This run uses the ASAP7 PDK with modified .lib files. The gates' delay, capacitance and power values were changed, so the results differ from those of the original ASAP7. The other PDK files (.lef, .gds, wire RC) are unchanged.

[src/rtl/and2_pkg.sv]
// Shared constants for the and2 block: op encoding, default width, counter width.
// The optional OR operation is enabled by defining AND2_OR_OP_EN.
package and2_pkg;

  localparam logic OP_AND        = 1'b0;
  localparam logic OP_OR         = 1'b1;
  localparam int   DEFAULT_WIDTH = 1;
  localparam int   COUNT_W       = 16;

  // Increment that sticks at all-ones instead of wrapping.
  function automatic logic [COUNT_W-1:0] sat_inc(input logic [COUNT_W-1:0] v);
    return (v == {COUNT_W{1'b1}}) ? v : v + COUNT_W'(1);
  endfunction

endpackage

[src/rtl/and2_core.sv]
// Combinational bitwise operation for and2. AND always; OR selectable by op
// only when AND2_OR_OP_EN is defined, otherwise op is ignored.
module and2_core
  import and2_pkg::*;
#(
  parameter int WIDTH = DEFAULT_WIDTH
) (
  input  logic [WIDTH-1:0] i1,
  input  logic [WIDTH-1:0] i2,
  input  logic             op,
  output logic [WIDTH-1:0] result
);

`ifdef AND2_OR_OP_EN
  always_comb begin
    result = i1 & i2;
    if (op == OP_OR) result = i1 | i2;
  end
`else
  logic w_op_unused;
  assign w_op_unused = op;
  assign result      = i1 & i2;
`endif

endmodule

[src/rtl/and2.sv]
// Single-entry registered and2 stage with valid/ready handshake and a saturating
// delivered-result counter. AND2_OR_OP_EN enables op-selected OR in and2_core.
//
// Handshake: a transfer happens on an edge where valid && ready on that side.
// in_ready = !out_valid || out_ready, so a held result that is being consumed
// frees the slot in the same cycle (one result per cycle when streaming).
module and2
  import and2_pkg::*;
#(
  parameter int WIDTH = DEFAULT_WIDTH
) (
  input  logic               clk,
  input  logic               rst_n,
  input  logic [WIDTH-1:0]   i1,
  input  logic [WIDTH-1:0]   i2,
  input  logic               op,
  input  logic               in_valid,
  output logic               in_ready,
  output logic [WIDTH-1:0]   o,
  output logic               out_valid,
  input  logic               out_ready,
  output logic [COUNT_W-1:0] count
);

  logic [WIDTH-1:0]   r_o;
  logic               r_out_valid;
  logic [COUNT_W-1:0] r_count;
  logic [WIDTH-1:0]   w_result;
  logic               w_in_fire;
  logic               w_out_fire;

  and2_core #(.WIDTH(WIDTH)) u_core (
    .i1     (i1),
    .i2     (i2),
    .op     (op),
    .result (w_result)
  );

  // Forced high during reset so ready reads 1 even while a result is held.
  assign in_ready   = !rst_n || !r_out_valid || out_ready;
  assign w_in_fire  = in_valid && in_ready;
  assign w_out_fire = r_out_valid && out_ready;

  always_ff @(posedge clk) begin
    if (!rst_n) begin
      r_o         <= '0;
      r_out_valid <= 1'b0;
      r_count     <= '0;
    end else begin
      if (w_in_fire) begin
        r_o         <= w_result;
        r_out_valid <= 1'b1;
      end else if (w_out_fire) begin
        r_out_valid <= 1'b0;
      end
      if (w_out_fire) r_count <= sat_inc(r_count);
    end
  end

  assign o         = r_o;
  assign out_valid = r_out_valid;
  assign count     = r_count;

endmodule

[config.mk]
export PLATFORM = asap7
export DESIGN_NAME = and2
export DESIGN_NICKNAME = d
export VERILOG_FILES = /design/src/rtl/and2_pkg.sv /design/src/rtl/and2_core.sv /design/src/rtl/and2.sv
export SDC_FILE = /design/constraint.sdc
export NUM_CORES = 1
export LEC_CHECK = 0
export BUFFER_PORTS_ARGS = -buffer_cell BUFx2_ASAP7_75t_R
export CORE_AREA = 1.2 1.2 7.1 7.3
export CORNER = TC
export DETAILED_ROUTE_END_ITERATION = 8
export DIE_AREA = 0 0 8.3 8.5
export GPL_TIMING_DRIVEN = 0
export PLACE_DENSITY = 0.78
export SLEW_MARGIN = 0
export SYNTH_ARGS = -nofsm -noshare
export SYNTH_HDL_FRONTEND = slang
export SYNTH_HIERARCHICAL = 1
export SYNTH_MINIMUM_KEEP_SIZE = 0
export SYNTH_SLANG_ARGS = --single-unit
export TC_NLDM_LIB_FILES = /design/modified/asap7sc7p5t_AO_RVT_TT_nldm_211120.lib /design/modified/asap7sc7p5t_INVBUF_RVT_TT_nldm_220122.lib /design/modified/asap7sc7p5t_OA_RVT_TT_nldm_211120.lib /design/modified/asap7sc7p5t_SIMPLE_RVT_TT_nldm_211120.lib /design/modified/asap7sc7p5t_SEQ_RVT_TT_nldm_220123.lib
[constraint.sdc]
# times in ps, capacitances in fF
create_clock -name clk -period 280 [get_ports clk]
set_input_delay 42 -clock clk [delete_from_list [all_inputs] [get_ports clk]]
set_output_delay 42 -clock clk [all_outputs]
set_load 0.5 [all_outputs]
[asap7_excerpts/config.mk]
# Excerpt of asap7/config.mk
# A value set with ?= is a default, which the design's own settings replace.
export DONT_USE_CELLS          = *x1p*_ASAP7* *xp*_ASAP7*
export DONT_USE_CELLS          += SDF* ICG*
export IO_PLACER_H             ?= M4
export IO_PLACER_V             ?= M5
export MIN_ROUTING_LAYER       ?= M2
export MIN_CLK_ROUTING_LAYER   ?= M4
export MAX_ROUTING_LAYER       ?= M7
[asap7_excerpts/tech.lef]
# Excerpt of asap7/lef/asap7_tech_1x_201209.lef
LAYER M2
  TYPE ROUTING ;
  DIRECTION HORIZONTAL ;
  WIDTH 0.018 ;
  PITCH 0.045 0.036 ;
END M2
LAYER M3
  TYPE ROUTING ;
  DIRECTION VERTICAL ;
  PITCH 0.036 ;
  WIDTH 0.018 ;
END M3
LAYER M4
  TYPE ROUTING ;
  DIRECTION HORIZONTAL ;
  PITCH 0.048 ;
  WIDTH 0.024 ;
END M4
LAYER M5
  TYPE ROUTING ;
  DIRECTION VERTICAL ;
  PITCH 0.048 ;
  WIDTH 0.024 ;
END M5
LAYER M6
  TYPE ROUTING ;
  DIRECTION HORIZONTAL ;
  PITCH 0.064 ;
  WIDTH 0.032 ;
END M6
LAYER M7
  TYPE ROUTING ;
  DIRECTION VERTICAL ;
  PITCH 0.064 ;
  WIDTH 0.032 ;
  TYPE ROUTING ;
  DIRECTION VERTICAL ;
END M7
# Excerpt of asap7/lef/asap7sc7p5t_28_R_1x_220121a.lef
SITE asap7sc7p5t
  CLASS CORE ;
  SIZE 0.054 BY 0.270 ;
END asap7sc7p5t
[asap7_excerpts/setRC.tcl]
# Excerpt of asap7/setRC.tcl
# Resistance in kohm and capacitance in fF, per um of wire. Final timing uses extracted values instead.
set_layer_rc -layer M2 -resistance 4.62311E-02 -capacitance 1.84542E-01
set_layer_rc -layer M3 -resistance 3.63251E-02 -capacitance 1.53955E-01
set_layer_rc -layer M4 -resistance 2.03083E-02 -capacitance 1.89434E-01
set_layer_rc -layer M5 -resistance 1.93005E-02 -capacitance 1.71593E-01
set_layer_rc -layer M6 -resistance 1.18619E-02 -capacitance 1.76146E-01
set_layer_rc -layer M7 -resistance 1.25311E-02 -capacitance 1.47030E-01
set_wire_rc -signal -resistance 3.23151E-02 -capacitance 1.73323E-01
set_wire_rc -clock -resistance 5.13971E-02 -capacitance 1.44549E-01
[asap7_excerpts/modified/cells.lib]
/* modified .lib: these are not the original PDK's values */
/* Excerpt of the modified library that the flow read. It holds, for a selection of cell families,
   the type with the most total area after synthesis of the first run. Some cells of the worst setup
   path after layout of the first run are included. Some of that path's arcs have their delay table,
   with only the index points near the path's slews and loads. Further tables are examples, with
   their first few index points only. Units and nominal conditions, the same in each file, are given
   once. Other cells, attributes and tables are omitted. */
/* /design/modified/asap7sc7p5t_AO_RVT_TT_nldm_211120.lib (modified) */
library (asap7sc7p5t_AO_RVT_TT_nldm_211120) {
  delay_model : table_lookup;
  capacitive_load_unit (1,ff);
  leakage_power_unit : "1pW";
  time_unit : "1ps";
  voltage_unit : "1V";
  nom_voltage : 0.7;
  lu_table_template (delay_template_7x7_x1) {
    variable_1 : input_net_transition;
    variable_2 : total_output_net_capacitance;
  }
  cell (AO21x1_ASAP7_75t_R) {
    area : 0.08748;
    leakage_power () {
      value : 106.773;
    }
    pin (Y) {
      direction : output;
      function : "(A1 * A2) + (B)";
      timing () {
        related_pin : "A1";
        timing_sense : positive_unate;
        timing_type : combinational;
        cell_rise (delay_template_7x7_x1) {
          index_1 ("20, 40, 80");
          index_2 ("2.88, 5.76");
          values ( \
            "25.2102, 35.1178", \
            "28.1051, 38.0948", \
            "32.111, 42.1328" \
          );
        }
      }
    }
    pin (A1) {
      direction : input;
      capacitance : 0.622748;
    }
    pin (A2) {
      direction : input;
      capacitance : 0.638422;
    }
    pin (B) {
      direction : input;
      capacitance : 0.639225;
    }
  }
}
/* /design/modified/asap7sc7p5t_INVBUF_RVT_TT_nldm_220122.lib (modified) */
library (asap7sc7p5t_INVBUF_RVT_TT_nldm_211120) {
  lu_table_template (delay_template_7x7_x1) {
    variable_1 : input_net_transition;
    variable_2 : total_output_net_capacitance;
  }
  power_lut_template (power_template_7x7_x1) {
    variable_1 : input_transition_time;
    variable_2 : total_output_net_capacitance;
  }
  cell (BUFx2_ASAP7_75t_R) {
    area : 0.0729;
    leakage_power () {
      value : 84.5841;
    }
    pin (Y) {
      direction : output;
      function : "A";
    }
    pin (A) {
      direction : input;
      capacitance : 0.454137;
    }
  }
  cell (BUFx3_ASAP7_75t_R) {
    area : 0.08748;
    pin (Y) {
      direction : output;
      function : "A";
      timing () {
        related_pin : "A";
        timing_sense : positive_unate;
        timing_type : combinational;
        cell_fall (delay_template_7x7_x1) {
          index_1 ("20, 40");
          index_2 ("1.44, 2.88");
          values ( \
            "27.7484, 30.5379", \
            "35.568, 38.5026" \
          );
        }
      }
    }
    pin (A) {
      direction : input;
      capacitance : 0.535152;
    }
  }
  cell (INVx1_ASAP7_75t_R) {
    area : 0.04374;
    leakage_power () {
      value : 27.1142;
    }
    pin (Y) {
      direction : output;
      function : "!A";
      timing () {
        related_pin : "A";
        timing_sense : negative_unate;
        timing_type : combinational;
        cell_rise (delay_template_7x7_x1) {
          index_1 ("5, 10");
          index_2 ("0.72, 1.44");
          values ( \
            "5.94015, 8.46348", \
            "7.48145, 9.98967" \
          );
        }
      }
      internal_power () {
        related_pin : "A";
        rise_power (power_template_7x7_x1) {
          index_1 ("5, 10, 20");
          index_2 ("0.72, 1.44, 2.88");
          values ( \
            "0.139812, 0.143471, 0.145942", \
            "0.133673, 0.137124, 0.138181", \
            "0.13152, 0.133701, 0.138038" \
          );
        }
      }
    }
    pin (A) {
      direction : input;
      capacitance : 0.588932;
    }
  }
}
/* /design/modified/asap7sc7p5t_OA_RVT_TT_nldm_211120.lib (modified) */
library (asap7sc7p5t_OA_RVT_TT_nldm_211120) {
  lu_table_template (delay_template_7x7_x1) {
    variable_1 : input_net_transition;
    variable_2 : total_output_net_capacitance;
  }
  power_lut_template (power_template_7x7_x1) {
    variable_1 : input_transition_time;
    variable_2 : total_output_net_capacitance;
  }
  cell (OAI21x1_ASAP7_75t_R) {
    area : 0.11664;
    leakage_power () {
      value : 102.262;
    }
    pin (Y) {
      direction : output;
      function : "(!A1 * !A2) + (!B)";
      timing () {
        related_pin : "A2";
        timing_sense : negative_unate;
        timing_type : combinational;
        cell_fall (delay_template_7x7_x1) {
          index_1 ("20, 40, 80, 160");
          index_2 ("0.72, 1.44");
          values ( \
            "9.34004, 11.3384", \
            "11.8122, 14.2262", \
            "15.0384, 18.2689", \
            "19.042, 23.3531" \
          );
        }
      }
      internal_power () {
        related_pin : "B";
        when : "(!A1 * A2)";
        rise_power (power_template_7x7_x1) {
          index_1 ("5, 10, 20");
          index_2 ("0.72, 1.44");
          values ( \
            "0.42162, 0.426148", \
            "0.409339, 0.41754", \
            "0.404002, 0.406399" \
          );
        }
      }
    }
    pin (A1) {
      direction : input;
      capacitance : 0.923292;
    }
    pin (A2) {
      direction : input;
      capacitance : 0.790573;
    }
    pin (B) {
      direction : input;
      capacitance : 1.03807;
    }
  }
}
/* /design/modified/asap7sc7p5t_SIMPLE_RVT_TT_nldm_211120.lib (modified) */
library (asap7sc7p5t_SIMPLE_RVT_TT_nldm_211120) {
  lu_table_template (delay_template_7x7_x1) {
    variable_1 : input_net_transition;
    variable_2 : total_output_net_capacitance;
  }
  cell (AND2x2_ASAP7_75t_R) {
    area : 0.08748;
    leakage_power () {
      value : 128.816;
    }
    pin (Y) {
      direction : output;
      function : "(A * B)";
      timing () {
        related_pin : "A";
        timing_sense : positive_unate;
        timing_type : combinational;
        cell_rise (delay_template_7x7_x1) {
          index_1 ("5, 10");
          index_2 ("1.44, 2.88, 5.76");
          values ( \
            "18.2481, 21.613, 27.4593", \
            "19.3856, 22.7404, 28.6091" \
          );
        }
      }
    }
    pin (A) {
      direction : input;
      capacitance : 0.357661;
    }
    pin (B) {
      direction : input;
      capacitance : 0.389478;
    }
  }
  cell (NAND2x1_ASAP7_75t_R) {
    area : 0.08748;
    leakage_power () {
      value : 93.9726;
    }
    pin (Y) {
      direction : output;
      function : "(!A) + (!B)";
      timing () {
        related_pin : "A";
        timing_sense : negative_unate;
        timing_type : combinational;
        cell_rise (delay_template_7x7_x1) {
          index_1 ("5, 10, 20");
          index_2 ("0.72, 1.44, 2.88");
          values ( \
            "11.4148, 14.6754, 21.0351", \
            "13.3018, 16.6694, 23.0078", \
            "17.3258, 20.63, 27.0469" \
          );
        }
      }
    }
    pin (A) {
      direction : input;
      capacitance : 1.00999;
    }
    pin (B) {
      direction : input;
      capacitance : 1.01014;
    }
  }
  cell (NOR3x1_ASAP7_75t_R) {
    area : 0.16038;
    leakage_power () {
      value : 59.0222;
    }
    pin (Y) {
      direction : output;
      function : "(!A * !B * !C)";
      timing () {
        related_pin : "C";
        timing_sense : negative_unate;
        timing_type : combinational;
        cell_rise (delay_template_7x7_x1) {
          index_1 ("5, 10, 20");
          index_2 ("0.72, 1.44, 2.88");
          values ( \
            "17.5669, 21.7835, 30.1362", \
            "19.692, 23.9421, 32.312", \
            "23.0629, 27.46, 35.8642" \
          );
        }
      }
    }
    pin (A) {
      direction : input;
      capacitance : 1.07899;
    }
    pin (B) {
      direction : input;
      capacitance : 1.04813;
    }
    pin (C) {
      direction : input;
      capacitance : 1.01286;
    }
  }
  cell (OR3x1_ASAP7_75t_R) {
    area : 0.08748;
    leakage_power () {
      value : 57.2962;
    }
    pin (Y) {
      direction : output;
      function : "(A) + (B) + (C)";
    }
    pin (A) {
      direction : input;
      capacitance : 0.66249;
    }
    pin (B) {
      direction : input;
      capacitance : 0.619429;
    }
    pin (C) {
      direction : input;
      capacitance : 0.61975;
    }
  }
  cell (OR4x2_ASAP7_75t_R) {
    area : 0.11664;
    pin (Y) {
      direction : output;
      function : "(A) + (B) + (C) + (D)";
      timing () {
        related_pin : "D";
        timing_sense : positive_unate;
        timing_type : combinational;
        cell_fall (delay_template_7x7_x1) {
          index_1 ("10, 20, 40, 80");
          index_2 ("1.44, 2.88, 5.76");
          values ( \
            "50.6681, 55.8096, 63.8862", \
            "52.6974, 57.8226, 65.9146", \
            "56.3625, 61.5011, 69.5661", \
            "62.4573, 67.6931, 75.8958" \
          );
        }
      }
    }
    pin (A) {
      direction : input;
      capacitance : 0.665562;
    }
    pin (B) {
      direction : input;
      capacitance : 0.617766;
    }
    pin (C) {
      direction : input;
      capacitance : 0.614123;
    }
    pin (D) {
      direction : input;
      capacitance : 0.633627;
    }
  }
  cell (XNOR2x2_ASAP7_75t_R) {
    area : 0.16038;
    leakage_power () {
      value : 219.979;
    }
    pin (Y) {
      direction : output;
      function : "(A * B) + (!A * !B)";
      timing () {
        related_pin : "A";
        timing_sense : positive_unate;
        timing_type : combinational;
        when : "B";
        cell_rise (delay_template_7x7_x1) {
          index_1 ("5, 10");
          index_2 ("1.44, 2.88");
          values ( \
            "17.4284, 20.3697", \
            "18.3473, 21.2882" \
          );
        }
      }
    }
    pin (A) {
      direction : input;
      capacitance : 0.914296;
    }
    pin (B) {
      direction : input;
      capacitance : 0.883927;
    }
  }
}
/* /design/modified/asap7sc7p5t_SEQ_RVT_TT_nldm_220123.lib (modified) */
library (asap7sc7p5t_SEQ_RVT_TT_nldm_220123) {
  lu_table_template (delay_template_7x7) {
    variable_1 : input_net_transition;
    variable_2 : total_output_net_capacitance;
  }
  power_lut_template (passive_power_template_7x1) {
    variable_1 : input_transition_time;
  }
  cell (DFFHQNx1_ASAP7_75t_R) {
    area : 0.2916;
    leakage_power () {
      value : 227.44;
    }
    pin (QN) {
      direction : output;
      function : "IQN";
      timing () {
        related_pin : "CLK";
        timing_sense : non_unate;
        timing_type : rising_edge;
        cell_fall (delay_template_7x7) {
          index_1 ("20, 40");
          index_2 ("1.44, 2.88");
          values ( \
            "54.5266, 62.6752", \
            "60.0435, 68.1905" \
          );
        }
      }
    }
    pin (CLK) {
      direction : input;
      capacitance : 0.379789;
      internal_power () {
        when : "(!D * !QN)";
        fall_power (passive_power_template_7x1) {
          index_1 ("5, 10, 20");
          values ( \
            "0.77468, 0.770047, 0.762083" \
          );
        }
      }
    }
    pin (D) {
      direction : input;
      capacitance : 0.447058;
    }
    ff (IQN,IQNN) {
      clocked_on : "CLK";
      next_state : "!D";
    }
  }
}
Results with the modified .lib:
**After elaboration in Yosys (flattened, before gate mapping)**

Index checks and enable logic that the tools add are counted.

- Register bits: 18
- Input bits: 7
- Output and inout port bits: 19
- Logic and storage cells: 17

- Add/subtract/negate cells: 1
- Equality and inequality tests: 1
- Multiplexer cells: 2
- Bitwise operators: 2
- Reduce and logical (&&, ||, !) cells: 8

Operators with widths:

| operator | number |
|---|---|
| adder 16 x 1 -> 16 bit, second input constant | 1 |
| equality test 16 bit, second input constant | 1 |
| logical AND 1 bit | 2 |
| zero test 1 bit | 2 |
| logical OR 1 bit | 2 |
| 2-to-1 mux 1 bit | 2 |
| AND reduction 2 bit | 1 |
| nonzero test 2 bit | 1 |
| AND 1 bit | 1 |
| inverter 1 bit | 1 |

**Longest topological paths before layout**

Gate-level depths: netlist of the first run.

- Depth in word-level cells: 5
- Mapped depth: 7
- Gate-level depth less buffers: 5

**Hierarchy**

Netlist of the first run, hierarchy kept.

Modules (own cells, without submodules):

| module | times used | cells an instance | area an instance (um^2) | sequential area each (um^2) |
|---|---|---|---|---|
| and2 | 1 | 119 | 14.230 | 5.249 |
| and2_core | 1 | 1 | 0.146 | 0.000 |

**Worst setup path after synthesis of the first run**

Ideal clock, no wire load.

- Path kind: register -> register
- Start point: register r_count[4], in the netlist count[4]
- End point: register r_count[14], in the netlist count[14]
- Library setup time: 13.6 ps
- Arrival: 274.1 ps
- Required time: 266.4 ps
- Setup slack: -7.6 ps
- Cell stages (with the launch flop): 7
- Buffers on the path: 1
- Period minus slack after synthesis: 287.6 ps
- Cell sequence: DFFHQNx1 > OR4x2 > OR3x1 > OR5x1 > NAND2x1 > OA211x2 > BUFx6f

- Cells in the longest elaborated chain, start to end: 3
- Elaborated cells on any way between the ends: 4
- Those cells by class: add/sub: 1; eq/ne: 1; bitwise: 1; reduce/logical: 1

Ends and longest elaborated chain:

| element | RTL line | source |
|---|---|---|
| start: declaration | and2.sv:27 | `logic [COUNT_W-1:0] r_count;` |
| start signal: assignment | and2.sv:56 | `if (w_out_fire) r_count <= sat_inc(r_count);` |
| parallel branches: the longest is 3 deep, another holds adder 16 x 1 -> 16 bit | -- |  |

Parallel ways; which one is timed is not known.
A chain may end at the register's enable or synchronous reset.

**Worst setup path after layout of the first run**

- Start point: register r_count[3], in the netlist count[3]
- End point: register r_count[4], in the netlist count[4]

Same word-level chain as after synthesis.

**Use of the excerpt's cells after synthesis of the first run**

Instances and area:

| cell | number | area of all instances (um^2) |
|---|---|---|
| DFFHQNx1 | 18 | 5.249 |
| INVx1 | 22 | 0.962 |
| OAI21x1 | 7 | 0.816 |
| BUFx2 | 11 | 0.802 |
| XNOR2x2 | 5 | 0.802 |
| OR3x1 | 8 | 0.700 |
| AND2x2 | 5 | 0.437 |
| AO21x1 | 5 | 0.437 |
| NAND2x1 | 5 | 0.437 |
| BUFx3 | 2 | 0.175 |
| NOR3x1 | 1 | 0.160 |
| OR4x2 | 1 | 0.117 |
| other types (10) | 30 | 3.280 |
| total | 120 | 14.376 |

**Worst setup path after layout of the first run, arc by arc**

With extracted wires. A load is pins plus wire; the timer also models wire resistance, so a delay can differ from the table's value at that load.

- Path kind: register -> register
- Clock arrival at the launching flip-flop: 55.2 ps

Arc by arc:

| cell | arc | transitions | wire delay to the input (ps) | slew at the input (ps) | output load (fF) | cell delay (ps) | output arrival (ps) |
|---|---|---|---|---|---|---|---|
| DFFHQNx1 | CLK -> QN | rise -> fall | 0.0 | 37.2 | 1.48 | 59.4 | 114.6 |
| OR4x2 | D -> Y | fall -> fall | 0.1 | 24.7 | 2.87 | 58.5 | 173.3 |
| BUFx3 | A -> Y | fall -> fall | 0.2 | 24.6 | 1.35 | 29.4 | 202.8 |
| NOR3x1 | C -> Y | fall -> rise | 0.2 | 10.3 | 2.08 | 27.7 | 230.7 |
| AO21x1 | A1 -> Y | rise -> rise | 0.1 | 40.1 | 5.39 | 36.6 | 267.4 |
| OAI21x1 | A2 -> Y | rise -> fall | 0.4 | 45.9 | 0.61 | 11.9 | 279.7 |
| OA211x2 | B -> Y | fall -> fall | 0.1 | 12.3 | 0.57 | 29.5 | 309.3 |
| BUFx2 | A -> Y | fall -> fall | 0.0 | 10.5 | 0.50 | 23.1 | 332.4 |

- Arrival: 332.5 ps
- Required time: 340.2 ps
- Setup slack: 7.7 ps

Results with the modified .lib:
==> results of run 1 <==
==> flip-flops by register name (all words and copies together), names as in the netlist <==
| register | flops |
|---|---|
| count | 16 |
| o | 1 |
| out_valid | 1 |
==> path summary, 6_finish.rpt <==
| kind | startpoint | end | slack [ps] | cells past startpoint |
|---|---|---|---|---|
| worst max-delay path | count[3] | count[4] | 8 | 7 |
| worst min-delay path | in_valid | out_valid | 6 | 2 |
| worst min register to register | count[15] | count[15] | 58 | 1 |
| worst max register to register | count[3] | count[4] | 8 | 7 |
==> cell usage in the layout, fill, tap and decap left out, types with 2 or more instances in the layout <==
cell      synthesis  layout
INVx1            22      22
OR2x2             4       4
AND2x2            5       5
AND3x1            4       4
OR4x1             6       6
DFFHQNx1         18      17
OR3x1             8       8
OA211x2           6       6
AOI21x1           2       2
AO21x1            5       5
BUFx2            11      36
NAND2x1           5       5
OAI21x1           7       7
BUFx3             2      11
OR5x1             3       3
XNOR2x2           5       5
==> routing by layer <==
metal  up-vias  global-route usage [%]  part of all wire (%)
M4          17                    2.07                   8.2
M5           0                    1.89                   6.3
M1         451                       -                     -
M3          49                    10.0                    47
M2         557                    9.22                    38
M6           0                       0                     0
M7           -                       0                     0
==> worst max-delay path: cells and delay by family (launching register included) <==
family                 cells  cell delay [ps]
and+or+nand+nor            2               86
AOI/OAI and AO/OA          3               78
DFF                        1               59
buffers and inverters      2               52
==> power by group through the flow <==
stage | combinational (mW) | sequential (mW) | clock [mW]
finish | 0.0110 | 0.104 | 0.0512
global route | 0.0116 | 0.104 | 0.0532
CTS | 0.0118 | 0.104 | 0.0511
detailed placement | 0.0113 | 0.109 | 0
global placement | 0.0112 | 0.109 | 0
floorplan | 0.00716 | 0.109 | 0
==> stage by stage <==
stage | power [mW] | area (um^2) | hold slack [ps] | worst slack [ps]
final | 0.166 | 18.2 | 5.89 | 7.68
after global routing | 0.169 | 18.2 | 5.39 | 1.75
after CTS | 0.167 | 18.3 | 5.85 | -6.27
after detailed placement | 0.120 | 17.4 | 56.0 | -11.3
after global placement | 0.120 | 17.4 | 54.2 | -10.4
after floorplan | 0.116 | 14.4 | 45.2 | -1.27
==> timing repair <==
item / in CTS / in global routing
endpoints found under the hold margin: 0 / 0
endpoints found under the setup margin: 7 / 10
setup buffers: 9 / 2
gates resized for setup: 0 / 1
pin swaps: 10 / 4
==> logic make-up (layout without fill, tap and decap cells) <==
family | count (synthesis) | in the layout | synth area share (%)
buf+inv | 37 | 70 | 15.5
compound gates | 20 | 20 | 15.2
xor+xnor | 5 | 5 | 5.58
flops | 18 | 18 | 36.5
simple gates | 40 | 40 | 27.2
==> layout make-up <==
type	instances	area [um^2]	share of cell area, %
well taps	44	1.28	7.06
plain buffers	10	0.744	4.09
repair buffers	34	2.62	14.4
inverters	22	0.962	5.30
clock buffers	4	0.394	2.17
multi-input cells	65	6.90	38.0
flip-flops and latches	18	5.26	29.0
==> metrics, run 1 <==
Slew HR 83.3%; WL M2 102 um; clock slew at reported path FFs 38 ps; hpwl dp 198 um; Comb pwr share 6.6%; Critical Path Start Type flop; Flop pwr share 62.6%; Finished Core Util between 50% and 60%; asr flop ratio synth 0%; Worst-Skew Late Latency 56 ps; Max-Cap Viols 0; Post-Synthesis Cell Area 14.4 um^2; Routability Congestion 0.451; final worst path period need 272 ps; fin nets 161; area leader, netlist DFFHQNx1; Via Count roughly 1.1k; critical path peak fanout 7; Seq/Total Area, Yosys 36.5%; CP peak stage delay 59 ps; cell count after synthesis 120; total CTS buffers 3; Final ANT Viol Nets 0; synthesized net count 127; die height 8.50 um; clock sinks 18; CTS root buffer BUFx2; worst-margin pin slew between 50 and 60 ps; Initial DRC Count 34; Critical Path RT 340 ps; diode count 0; pin count of the biggest net entering global routing 11; Yosys reg bits 18; Hold Fails Final Rpt 0; Worst Skew between 3 and 4 ps; worst-path cell chain OR4x2, BUFx3, NOR3x1, AO21x1, OAI21x1, OA211x2, BUFx2; GRT Residual Overflow 0; crit path kind reg2reg; CTS tree built; DIE WIDTH 8.30 um; Int Power about 0.14 mW; WL M4 22 um; Top FF cell, synth DFFHQNx1; Ports 26; drt total wl around 270 um; core box area 34.6 um^2; Synth top cells by count INVx1, DFFHQNx1, BUFx2; WL/cell 1.37 um; unrepaired setup endpoints after global routing false; switch share 16.7%; std cell rows 22; Hold Crit Class in2reg; Total Routing Usage GR 4.77%; clock share of power 30.8%; Initial Util 41.5%; max-slew violation count 0; area grow syn2layout 26.4%; Lkg Pwr 14.1 nW; fmax 3670 MHz; Psw around 0.028 mW; DRC viols 0; global-route wire length before repair 429 um; VDD IR max 0.00526 V; # hold bufs at CTS 0; Fillers between 150 and 200; YS warnings 33; crit path max-delay cell type DFFHQNx1; fin cells approximately 200; status finished, final reports clean; top cell type's share of synthesized area 36.5%; detailed-route vias per instance 5.45; most frequent cell after synthesis INVx1; # setup viols final 0; share of cells above drive strength 1 47.7%; Fin Setup TNS 0 ps; Worst Setup End Kind flop; Distinct cells, synth 22; number of I/O port buffers 24; Arr. time, crit path about 330 ps; H-tree Lvls 1; Tcrit/Tclk final between 90% and 100%; die area 70.6 um^2; vias in the first global route 1067; dpl cells 188; clk buf depth 2; largest cells by area after synthesis DFFHQNx1, INVx1, OAI21x1; DR pass1 iterations 2; syn avg cell area 0.120 um^2; M3 routed wirelength 127 um; Pwr Density 9150 nW/um^2
No activity file was read; power rests on OpenSTA's default activity.
==> inputs of run 2 (changes only) <==
--- a/config.mk
+++ b/config.mk
@@ -11,7 +11,7 @@
 export DETAILED_ROUTE_END_ITERATION = 8
 export DIE_AREA = 0 0 8.3 8.5
 export GPL_TIMING_DRIVEN = 0
-export PLACE_DENSITY = 0.78
+export PLACE_DENSITY = 0.68
 export SLEW_MARGIN = 0
 export SYNTH_ARGS = -nofsm -noshare
 export SYNTH_HDL_FRONTEND = slang
Results with the modified .lib:
==> metrics, run 2 (same netlist as run 1, synthesis figures left out) <==
Critical Path Start Type flop; routing usage on M4 under 10%; DIE WIDTH 8.30 um; final worst path period need 282 ps; Ports 26; die height 8.50 um; CTS tree built; Worst Setup End Kind flop; std cell rows 22; Hold Crit Class in2reg; Arr. time, crit path 331 ps; Via Count about 1.1k; max reg flops 16; hpwl dp around 200 um; Lkg Pwr 15.0 nW; total CTS buffers 3; clock sinks 18; Routability Congestion about 0.45; Total Routing Usage GR 4.69%; # hold bufs at CTS 0; VDD IR max 0.00566 V; Initial DRC Count 32; M2 GRT Util 9.11%; Final ANT Viol Nets 0; WL/cell 1.30 um; area grow syn2layout 30.7%; Worst Skew 3.97 ps; Max-Cap Viols 0; worst-margin pin slew 56.0 ps; global-route wire length before repair between 400 and 500 um; Final Worst Setup Slack -2.47 ps; pin count of the biggest net entering global routing 11; max-slew violation count 0; failing checks setup timing; Pwr Density 8780 nW/um^2; CTS root buffer BUFx2; DR pass1 iterations 3; H-tree Lvls 1; GRT Residual Overflow 0; drt total wl 259 um; clock slew at reported path FFs approximately 35 ps; detailed-route vias per instance 5.32; most frequent cells in the layout BUFx2, INVx1, DFFHQNx1; share of cells above drive strength 1 between 40% and 50%; global-route layer with the greatest usage M3; fin nets 164; Slew HR 82.5%; Initial Util 41.5%; diode count 0; M3 Track Usage GR 9.96%; die area 70.6 um^2; crit path kind reg2reg; Critical Path RT 329 ps; most common cell after layout, fill and taps aside BUFx2; core box area roughly 35 um^2; clk buf depth 2; number of I/O port buffers 24; critical path peak fanout 4; Worst-Skew Late Latency 55 ps; Hold Fails Final Rpt 0; unrepaired setup endpoints after global routing true; vias in the first global route 1036; Total Power 0.165 mW; fmax 3540 MHz; fin cells 200; Tcrit/Tclk final 101%; DRC viols 0; # setup viols final 1; Setup WS pre-CTS -12.9 ps; status complete, but fails checks; dpl cells 188
run 2: cell types whose count changed in the layout (fill, tap and decap cells not counted), sizes merged:
cell | previous run | this run
BUF | 48 | 51
run 2: what timing repair did:
item	in CTS	in global routing
pin swaps	10	10
resized for setup	0	4
gates cloned	0	0
endpoints found under the setup margin	9	11
setup buffers	6	7
run 2: worst max-delay path, stage by stage, from the launching register on:
cell      delay, ps
DFFHQNx1         65
OR4x2            60
OR3x1            44
BUFx3            30
OR4x1            36
XNOR2x2          24
AND2x4           15
run 2: area by class of cell:
class                   instances  area [um^2]
clock buffers                   4        0.394
fillers                       200         15.8
well taps                      44         1.28
repair buffers                 37         3.00
plain buffers                  10        0.744
multi-input cells              65         7.16
inverters                      22        0.962
flip-flops and latches         18         5.25
run 2: path summary, 6_finish.rpt:
| path | to | slack (ps) | cells past startpoint | from |
|---|---|---|---|---|
| setup reg to reg | count[12] | -2 | 6 | count[3] |
| hold reg to reg | count[15] | 55 | 1 | count[15] |
| setup / recovery | count[12] | -2 | 6 | count[3] |
| hold / removal | out_valid | 8 | 2 | in_valid |
run 2: metrics by stage:
step / area [um^2] / utilization [%] / TNS, ps / hold WS [ps]
after detailed placement: 17.4 / 50.3 / -36.7 / 56.5
after global routing: 18.8 / 54.3 / -30.7 / 4.82
final: 18.8 / 54.3 / -2.47 / 8.40
after CTS: 18.1 / 52.2 / -12.3 / 6.67
after global placement: 17.4 / 50.3 / -29.0 / 54.6
after floorplan: 14.4 / - / -1.75 / 45.2
run 2: per-layer routing:
metal  vias up  wire length [um]
M1         456                 -
M3          51               129
M7           -                 0
M2         539                95
M6           0                 0
M4          18                21
M5           0                12
run 2: report_power, final:
| group | switching (mW) | internal, mW |
|---|---|---|
| sequential | 0.000816 | 0.103 |
| combinational | 0.00515 | 0.00589 |
| clock | 0.0207 | 0.0291 |
| total | 0.0267 | 0.138 |
